==> config.mk <==
export PLATFORM = ihp-sg13g2
export DESIGN_NAME = score_button_conditioner
export DESIGN_NICKNAME = d
export VERILOG_FILES = /design/src/rtl/score_button_conditioner.sv
export SDC_FILE = /design/constraint.sdc
export NUM_CORES = 1
export LEC_CHECK = 0
export BUFFER_PORTS_ARGS = -buffer_cell sg13g2_buf_2
export CELL_PAD_IN_SITES_DETAIL_PLACEMENT = 1
export CELL_PAD_IN_SITES_GLOBAL_PLACEMENT = 1
export CORE_UTILIZATION = 55
export CTS_BUF_LIST = sg13g2_buf_4 sg13g2_buf_8
export DETAILED_ROUTE_END_ITERATION = 16
export PLACE_DENSITY_LB_ADDON = 0.1
export REMOVE_ABC_BUFFERS = 1
export SYNTH_ARGS = -nofsm -noshare
export SYNTH_HDL_FRONTEND = slang
export SYNTH_SLANG_ARGS = --single-unit
export TNS_END_PERCENT = 30
==> constraint.sdc <==
create_clock -name clk_i -period 3.3 [get_ports clk_i]
set_input_delay 0.495 -clock clk_i [delete_from_list [all_inputs] [get_ports clk_i]]
set_output_delay 0.495 -clock clk_i [all_outputs]
set_load 0.02 [all_outputs]
==> src/rtl/score_button_conditioner.sv <==
// score_button_conditioner
// Conditions two raw, bouncing player buttons for the scoreboard controller.
// Each channel is synchronised and debounced. A small FSM turns the debounced
// levels into single-cycle score pulses, which are issued on release. Holding
// both buttons for a long time produces a game-clear pulse instead.

module score_button_conditioner #(
  parameter int DEBOUNCE_CYCLES = 250000,
  parameter int LONG_CYCLES     = 50000000
) (
  input  logic       clk_i,
  input  logic       rst_i,
  input  logic       p1_button_i,
  input  logic       p2_button_i,
  output logic       p1_press_o,
  output logic       p2_press_o,
  output logic       clear_o,
  output logic       p1_level_o,
  output logic       p2_level_o,
  output logic [2:0] state_o
);

  // Counter widths and terminal counts
  localparam int DW = (DEBOUNCE_CYCLES > 2) ? $clog2(DEBOUNCE_CYCLES) : 1;
  localparam int HW = (LONG_CYCLES > 2) ? $clog2(LONG_CYCLES) : 1;
  localparam logic [DW-1:0] DEB_LAST  = DW'(DEBOUNCE_CYCLES - 1);
  localparam logic [HW-1:0] HOLD_LAST = HW'(LONG_CYCLES - 1);
  localparam logic [DW-1:0] DEB_ONE   = DW'(1);
  localparam logic [HW-1:0] HOLD_ONE  = HW'(1);

  // FSM encodings (visible on state_o)
  localparam logic [2:0] IDLE      = 3'd0;
  localparam logic [2:0] P1_HELD   = 3'd1;
  localparam logic [2:0] P2_HELD   = 3'd2;
  localparam logic [2:0] BOTH_HELD = 3'd3;
  localparam logic [2:0] LOCKOUT   = 3'd4;

  // ------------------------------------------------------------------
  // Synchroniser and debounce state, indexed [0]=player 1, [1]=player 2
  // ------------------------------------------------------------------
  logic [1:0]    raw;
  logic [1:0]    sync1;
  logic [1:0]    sync2;
  logic [1:0]    deb;
  logic [DW-1:0] p1_cnt;
  logic [DW-1:0] p2_cnt;
  logic [DW-1:0] p1_cnt_nxt;
  logic [DW-1:0] p2_cnt_nxt;
  logic [1:0]    deb_nxt;

  assign raw = {p2_button_i, p1_button_i};

  // Two-flop synchroniser for both raw buttons
  always_ff @(posedge clk_i or posedge rst_i) begin
    if (rst_i) begin
      sync1 <= 2'b00;
      sync2 <= 2'b00;
    end else begin
      sync1 <= raw;
      sync2 <= sync1;
    end
  end

  // Player-1 debounce: flip only after an unbroken run of mismatching cycles
  always_comb begin
    p1_cnt_nxt = p1_cnt;
    deb_nxt[0] = deb[0];
    if (sync2[0] == deb[0]) begin
      p1_cnt_nxt = {DW{1'b0}};
    end else if (p1_cnt == DEB_LAST) begin
      p1_cnt_nxt = {DW{1'b0}};
      deb_nxt[0] = sync2[0];
    end else begin
      p1_cnt_nxt = p1_cnt + DEB_ONE;
    end
  end

  // Player-2 debounce: same rule as player 1
  always_comb begin
    p2_cnt_nxt = p2_cnt;
    deb_nxt[1] = deb[1];
    if (sync2[1] == deb[1]) begin
      p2_cnt_nxt = {DW{1'b0}};
    end else if (p2_cnt == DEB_LAST) begin
      p2_cnt_nxt = {DW{1'b0}};
      deb_nxt[1] = sync2[1];
    end else begin
      p2_cnt_nxt = p2_cnt + DEB_ONE;
    end
  end

  // Debounce registers for both channels
  always_ff @(posedge clk_i or posedge rst_i) begin
    if (rst_i) begin
      deb    <= 2'b00;
      p1_cnt <= {DW{1'b0}};
      p2_cnt <= {DW{1'b0}};
    end else begin
      deb    <= deb_nxt;
      p1_cnt <= p1_cnt_nxt;
      p2_cnt <= p2_cnt_nxt;
    end
  end

  // ------------------------------------------------------------------
  // Press / combo FSM on the debounced levels
  // ------------------------------------------------------------------
  logic          d1;
  logic          d2;
  logic [2:0]    state;
  logic [2:0]    state_nxt;
  logic [HW-1:0] hcnt;
  logic [HW-1:0] hcnt_nxt;
  logic          p1_fire;
  logic          p2_fire;
  logic          clear_fire;

  assign d1 = deb[0];
  assign d2 = deb[1];

  // Next-state logic; a score is only issued when a lone button is released,
  // and any two-button episode ends in LOCKOUT so its releases never score
  always_comb begin
    state_nxt  = state;
    hcnt_nxt   = {HW{1'b0}};
    p1_fire    = 1'b0;
    p2_fire    = 1'b0;
    clear_fire = 1'b0;
    case (state)
      IDLE: begin
        if (d1 && !d2) begin
          state_nxt = P1_HELD;
        end else if (!d1 && d2) begin
          state_nxt = P2_HELD;
        end else if (d1 && d2) begin
          state_nxt = BOTH_HELD;
        end else begin
          state_nxt = IDLE;
        end
      end
      P1_HELD: begin
        // The second button arriving cancels the pending press, even when
        // it coincides with the first button's release
        if (d2) begin
          state_nxt = BOTH_HELD;
        end else if (!d1) begin
          state_nxt = IDLE;
          p1_fire   = 1'b1;
        end else begin
          state_nxt = P1_HELD;
        end
      end
      P2_HELD: begin
        if (d1) begin
          state_nxt = BOTH_HELD;
        end else if (!d2) begin
          state_nxt = IDLE;
          p2_fire   = 1'b1;
        end else begin
          state_nxt = P2_HELD;
        end
      end
      BOTH_HELD: begin
        if (!(d1 && d2)) begin
          state_nxt = LOCKOUT;
        end else if (hcnt == HOLD_LAST) begin
          state_nxt  = LOCKOUT;
          clear_fire = 1'b1;
        end else begin
          state_nxt = BOTH_HELD;
          hcnt_nxt  = hcnt + HOLD_ONE;
        end
      end
      LOCKOUT: begin
        if (!d1 && !d2) begin
          state_nxt = IDLE;
        end else begin
          state_nxt = LOCKOUT;
        end
      end
      default: begin
        state_nxt = IDLE;
      end
    endcase
  end

  // FSM state and long-hold counter
  always_ff @(posedge clk_i or posedge rst_i) begin
    if (rst_i) begin
      state <= IDLE;
      hcnt  <= {HW{1'b0}};
    end else begin
      state <= state_nxt;
      hcnt  <= hcnt_nxt;
    end
  end

  // ------------------------------------------------------------------
  // Registered outputs
  // ------------------------------------------------------------------
  logic p1_press;
  logic p2_press;
  logic clear_arm;
  logic clear_pulse;

  // Press pulses coincide with the FSM returning to IDLE; the clear pulse is
  // issued the cycle after the FSM commits to LOCKOUT
  always_ff @(posedge clk_i or posedge rst_i) begin
    if (rst_i) begin
      p1_press    <= 1'b0;
      p2_press    <= 1'b0;
      clear_arm   <= 1'b0;
      clear_pulse <= 1'b0;
    end else begin
      p1_press    <= p1_fire;
      p2_press    <= p2_fire;
      clear_arm   <= clear_fire;
      clear_pulse <= clear_arm;
    end
  end

  assign p1_press_o = p1_press;
  assign p2_press_o = p2_press;
  assign clear_o    = clear_pulse;
  assign p1_level_o = deb[0];
  assign p2_level_o = deb[1];
  assign state_o    = state;

endmodule

==> results of run 1 <==
worst min-delay path by stage:
stage | slack [ns] | end | cells past startpoint | from
floorplan | 0.18 | clear_o | 0 | clear_arm
global placement | 0.18 | sync2[1] | 0 | sync1[1]
detailed placement | 0.19 | sync2[1] | 0 | sync1[1]
CTS | 0.20 | sync2[1] | 0 | sync1[1]
global route | 0.20 | sync2[1] | 0 | sync1[1]
finish | 0.19 | sync2[1] | 0 | sync1[1]
routing by layer:
layer   vias up  part of all wire
Metal1     1305                 -
Metal2     1114              0.57
Metal3       25              0.42
Metal4        0            0.0081
Metal5        -                 0
worst max-delay path, cell delays in order, from the launching register on:
cell and delay [ns]:
dfrbpq_1 0.24, nand4_1 0.27, nor4_2 0.24, buf_1 0.20
and4_1 0.22, nand2_2 0.06, mux2_1 0.13
cell families (layout without fill, tap and decap cells):
logic type	count (synthesis)	after routing	synth area share
buf+inv	22	66	0.0211
simple gates	180	180	0.252
xor+xnor	59	59	0.135
compound gates	8	8	0.0120
flops	75	75	0.577
mux	1	1	0.00285
cell usage after synthesis (2+ instances only):
master	count
a21oi_1	5
and2_1	7
and3_1	2
and4_1	6
buf_1	8
dfrbpq_1	75
inv_1	14
nand2_1	22
nand2b_1	3
nand3_1	25
nand3b_1	3
nand4_1	15
nor2_1	72
nor2b_1	3
nor3_1	3
nor4_1	9
o21ai_1	2
or2_1	2
or4_1	5
xnor2_1	20
xor2_1	39
power groups by stage:
stage               logic, mW  clock network (mW)  registers [mW]
global route           0.0288               0.659            1.24
detailed placement     0.0263                   0            1.25
floorplan              0.0162                   0            1.25
CTS                    0.0265               0.615            1.24
global placement       0.0254                   0            1.25
finish                 0.0257               0.605            1.24
through the flow:
stage	instances	cell area [um^2]	utilization	setup slack, ns	power (mW)
after detailed placement	367	6540	0.578	1.77	1.28
final	389	6960	0.615	1.82	1.87
after CTS	389	6960	0.615	1.82	1.88
after global placement	367	6540	0.578	1.80	1.28
after floorplan	337	6310	-	1.29	1.27
after global routing	389	6960	0.615	1.70	1.93
cells in the final DEF (no fill, tap or decap):
master / count
mux2_1: 1
or2_1: 2
xor2_1: 39
a21o_1: 1
nand3_1: 25
and4_2: 1
nor3_1: 3
nand2_2: 1
and3_1: 2
nor2_1: 72
nor2b_1: 3
buf_4: 1
nand2b_1: 3
a21oi_1: 5
dfrbpq_1: 75
nand4_1: 15
buf_2: 11
xnor2_1: 20
nor4_1: 9
nor4_2: 1
buf_1: 19
inv_1: 19
nand2_1: 22
buf_8: 16
and4_1: 6
or4_1: 5
and2_1: 7
nand3b_1: 3
o21ai_1: 2
layout make-up:
cell class | count | share of cell area
sequential | 75 | 0.528
inverter | 14 | 0.0109
clock buffer | 17 | 0.0563
clock inverter | 5 | 0.00391
multi-input combinational | 248 | 0.367
timing repair buffer | 30 | 0.0341
flip-flops by register name, summed over array words and instances (netlist names):
signal,flops
p2_cnt,18
p2_press_o,1
state_o,3
p1_cnt,18
sync1,2
clear_o,1
hcnt,26
clear_arm,1
deb,2
p1_press_o,1
sync2,2
==> results.yml, run 1 <==
outcome:
  run_status: "complete, but fails checks"
  violations: "max-fanout violations"
power_and_ir_drop:
  power.switching_mw: 0.259
  power.leakage_nw: 267
  pwr-share-comb: 0.014
  p_int_mw: 1.61
  peakVddDrop_v: 0.00162
  clkPwrFrac: 0.323
  powerDensity_nw_per_um2: 269
  seq_power_share: 0.663
  swShare: 0.138
cells_and_area:
  fillerInstances: 696
  drive_above_1_share: 0.0797
  fin_nets: 390
  diodes: 0
  register_area_um2: 3670
  area_delta_synth_final_pct: 9.41
  multi_input_area_um2: 2560
cts:
  clk_latency_ns: 0.33
  htreeDepth: 4
  cts_setup_buffers: 0
  path_clk_slew_ns: 0.03
  cts_tree: "built"
  ctsHoldBuffers: 0
  post_cts_resized: 0
  cts_sinks: 75
  cts_root_buffer: "buf_4"
  clockBufferDepth: 2
  cts_buffers: 17
logic_synthesis:
  syn_inst: 345
  yosysSeqAreaShare: 0.577
  ys_ff_latch: 75
  yosys.area.top_type: "dfrbpq_1"
  avgSynthCellArea_um2: 18.4
  yosys-top-cells-area: "dfrbpq_1, xor2_1, nor2_1, xnor2_1, nand3_1"
  synth_area_um2: 6360
  ys.flop_type: "dfrbpq_1"
  ys_warn_count: 1
  synth_top_area_share: 0.577
  ys_types: 26
global_routing:
  grt_usage: 0.0687
  busiest_layer: "Metal2"
  grt_max_degree: 17
  grt_util_metal2: 0.177
  grt_pass1_wl_um: 15600
  use_metal3: 0.106
  antenna_found_initial: 0
  grt_pass1_vias: 2598
  grt.overflow.total: 0
  use_metal4: 0
sta:
  finalHoldViolations: 0
  fanout_violations: 1
  finalMaxSlewViolations: 0
  setup_tns_ns: 0
  slew_headroom: 0.837
  fmax_mhz: 677
  fin_hold_ws_ns: 0.195
  period_minus_slack_ns: 1.48
  rsz0062_at_grt: "false"
  period_share: 0.447
  tightest_slew_ns: 0.410
  setup-violations-final: 0
  finClkSkew_ns: 0.00331
worst_setup_path:
  worstReg2RegEnd: "hcnt[24]"
  start_kind: "register"
  reg2reg_slack_ns: 1.82
  critical_path.endpoint: "hcnt[24]"
  arrival_ns: 1.70
  worst_r2r_path_depth: 6
  end_kind: "register"
  worstPathRequired_ns: 3.52
  crit_start: "hcnt[0]"
  path_class: "register to register"
  crit_fanout: 8
  reg2reg_from: "hcnt[0]"
floorplan:
  boundaryPins: 12
  die_y_um: 143
  rows: 28
  core_um2: 11300
  dieArea_um2: 20300
  start_util: 0.562
  tap_cells: 0
  die-width_um: 143
drt:
  via_per_inst: 6.28
  drt_pass1_iterations: 4
  drc_errors: 0
  postRouteAntennaNets: 0
  vias: 2444
  drt_iter0_drc: 75
  wl_metal4_um: 75
  drt-wirelength-per-cell_um: 23.7
  wl_metal3_um: 3900
  wl_metal2_um: 5230
  drt-total-wl_um: 9210
min_path:
  min_path_type: "register to register"
place:
  io_buffers: 11
  hpwl_um: 6660
  routabilityCongestion: 0.436
flow_run:
  cap_violations: 0
No activity file was read; power rests on OpenSTA's default activity.
==> inputs of run 2 (changes only) <==
--- a/config.mk
+++ b/config.mk
@@ -5,10 +5,11 @@
 export SDC_FILE = /design/constraint.sdc
 export NUM_CORES = 1
 export LEC_CHECK = 0
+export ABC_AREA = 1
 export BUFFER_PORTS_ARGS = -buffer_cell sg13g2_buf_2
 export CELL_PAD_IN_SITES_DETAIL_PLACEMENT = 1
 export CELL_PAD_IN_SITES_GLOBAL_PLACEMENT = 1
-export CORE_UTILIZATION = 55
+export CORE_UTILIZATION = 50
 export CTS_BUF_LIST = sg13g2_buf_4 sg13g2_buf_8
 export DETAILED_ROUTE_END_ITERATION = 16
 export PLACE_DENSITY_LB_ADDON = 0.1
==> constraint.sdc (replaced) <==
create_clock -name clk_i -period 1.4 [get_ports clk_i]
set_input_delay 0.21 -clock clk_i [delete_from_list [all_inputs] [get_ports clk_i]]
set_output_delay 0.21 -clock clk_i [all_outputs]
set_load 0.02 [all_outputs]
==> results.yml, run 2 <==
cells_and_area:
  largest_reg_flops: 26
  final_core_util: 0.657
  fin_area_um2: 7610
  diodes: 0
  regMostFlops: "hcnt"
  final_common_cell: "buf_1"
  area_delta_synth_final_pct: 26.1
  layout_common_cells: "buf_1, dfrbpq_1, nor2_1"
  fin_nets: 503
  final_cells: 502
  largest_registers: "hcnt: 26 flops, p1_cnt: 18 flops, p2_cnt: 18 flops"
  drive_above_1_share: 0.209
power_and_ir_drop:
  power.leakage_nw: 233
  pwr-share-comb: 0.019
  p_int_mw: 3.81
  powerDensity_nw_per_um2: 584
  peakVddDrop_v: 0.00792
  swShare: 0.142
  power.switching_mw: 0.630
  seq_power_share: 0.657
  clkPwrFrac: 0.324
place:
  placed_cells: 438
  routabilityCongestion: 0.468
  pre_cts_ws_ns: -0.231
  place_area_um2: 6620
  io_buffers: 11
  hpwl_um: 7360
global_routing:
  grt_max_degree: 17
  grt_usage: 0.0810
  grt_pass1_vias: 3067
  grt.overflow.total: 0
  antenna_found_initial: 0
  grt_pass1_wl_um: 19400
sta:
  fin_hold_ws_ns: 0.191
  period_share: 1.13
  rsz0062_at_grt: "true"
  finalHoldViolations: 0
  setup-violations-final: 22
  fin_ws_ns: -0.186
  fanout_violations: 1
  finalMaxSlewViolations: 0
  finClkSkew_ns: 0.00652
  period_minus_slack_ns: 1.59
  fmax_mhz: 631
  tightest_slew_ns: 0.260
  slew_headroom: 0.896
drt:
  drc_errors: 0
  via_per_inst: 5.76
  drt-total-wl_um: 11600
  drt-wirelength-per-cell_um: 23.1
  vias: 2891
  postRouteAntennaNets: 0
  drt_iter0_drc: 191
  drt_pass1_iterations: 4
worst_setup_path:
  cpPeakStageDelay_ns: 0.19
  crit_path_top_delay_cell: "dfrbpq_2"
  path_cells: "nand2_2 -> inv_2 -> nand2_2 -> nor2b_2 -> nand2_2 -> nor3_2 -> and2_2 -> nand2_2 -> nor4_2 -> nand2_2 -> buf_1 -> buf_1 -> buf_1 -> buf_2 -> inv_2 -> nor2_1 -> nor3_2"
  start_kind: "register"
  critical_path.endpoint: "p2_cnt[13]"
  worst_r2r_path_depth: 17
  reg2reg_from: "p2_cnt[1]"
  path_class: "register to register"
  reg2reg_slack_ns: -0.19
  crit_path_frequent_cell: "nand2_2"
  worstPathRequired_ns: 1.61
  end_kind: "register"
  crit_start: "p2_cnt[1]"
  crit_fanout: 2
  arrival_ns: 1.79
  worstReg2RegEnd: "p2_cnt[13]"
floorplan:
  dieArea_um2: 21000
  die-width_um: 145
  core_um2: 11600
  tap_cells: 0
  die_y_um: 145
  rows: 28
  boundaryPins: 12
  start_util: 0.521
logic_synthesis:
  ys_types: 25
  yosysSeqAreaShare: 0.609
  syn_inst: 365
  ys_ff_latch: 75
  synthTopCellsByCount: "dfrbpq_1, nor2_1, nor3_1, inv_1, nand2_1"
  yosys.area.top_type: "dfrbpq_1"
  synth_top_area_share: 0.609
  avgSynthCellArea_um2: 16.5
  ys_warn_count: 1
  synth_area_um2: 6030
  yosys-top-cells-area: "dfrbpq_1, nor3_1, nor2_1, inv_1, nand2_1"
  ys.flop_type: "dfrbpq_1"
cts:
  cts_sinks: 75
  cts_buffers: 17
  cts_tree: "built"
  clk_latency_ns: 0.34
  clockBufferDepth: 2
  cts_root_buffer: "buf_4"
  htreeDepth: 4
  path_clk_slew_ns: 0.04
outcome:
  run_status: "complete, but fails checks"
  violations: "max-fanout violations, negative setup slack"
flow_run:
  cap_violations: 0
min_path:
  min_path_type: "register to register"
## run 2: changes by cell type in the layout (fill, tap and decap cells not counted), moves of 20 or more
cell / delta
buf_1: +75
inv_1: +37
nor3_1: +43
nor3_2: +20
xnor2_1: -20
xor2_1: -37
## run 2: metal layers
metal   up-vias  wire length, um  GRT usage
Metal5        -                0          0
Metal4        0              338    0.00196
Metal3       56             4480      0.112
Metal2     1329             6800      0.225
Metal1     1506                -          -
## run 2: repair_timing
item | in CTS | in global routing
endpoints found under the setup margin | 26 | 40
hold buffers | 2 | 0
gates resized for setup | 32 | 29
gates cloned | 0 | 0
pin swaps | 13 | 17
setup buffers | 46 | 16
hold endpoints to repair | 2 | 0
## run 2: worst min-delay path by stage
stage,startpoint,end,slack (ns),cells past startpoint
floorplan,clear_arm,clear_o,0.18,0
global placement,sync1[1],sync2[1],0.18,0
detailed placement,sync1[1],sync2[1],0.19,0
CTS,sync1[1],sync2[1],0.20,0
global route,sync1[1],sync2[1],0.19,0
finish,sync1[1],sync2[1],0.19,0
## run 2: worst max-delay path, delay by kind of cell (launching register included)
kind	cells	cell delay, ns
buf+inv	6	0.39
flops	1	0.19
simple gates	11	0.87
## run 2: area by class of cell
class / instances / area [um^2]
fillers: 757 / 3980
flip-flops and latches: 75 / 3680
multi-input cells: 228 / 2220
repair buffers: 119 / 953
clock buffers: 17 / 392
inverters: 58 / 332
clock inverters: 5 / 27.2
## run 2: through the flow
stage / TNS [ns] / power, mW
global placement: -1.55 / 3.01
CTS: -1.77 / 4.46
detailed placement: -2.61 / 3.02
global route: -6.36 / 4.58
finish: -2.08 / 4.44
floorplan: -26.64 / 2.99
## run 2: logic make-up (layout without fill, tap and decap cells)
kind of cell | count (synthesis) | in the layout | share of synthesized area
compound gates | 10 | 10 | 0.0153
buf+inv | 62 | 199 | 0.0571
simple gates | 214 | 214 | 0.308
flops | 75 | 75 | 0.609
xor+xnor | 2 | 2 | 0.00481
mux | 2 | 2 | 0.00602
## run 2: power by group through the flow
stage | Clock [mW] | Sequential, mW | Combinational (mW)
floorplan | 0 | 2.95 | 0.0369
global route | 1.57 | 2.91 | 0.0948
global placement | 0 | 2.94 | 0.0695
finish | 1.44 | 2.92 | 0.0846
CTS | 1.46 | 2.92 | 0.0819
detailed placement | 0 | 2.94 | 0.0719
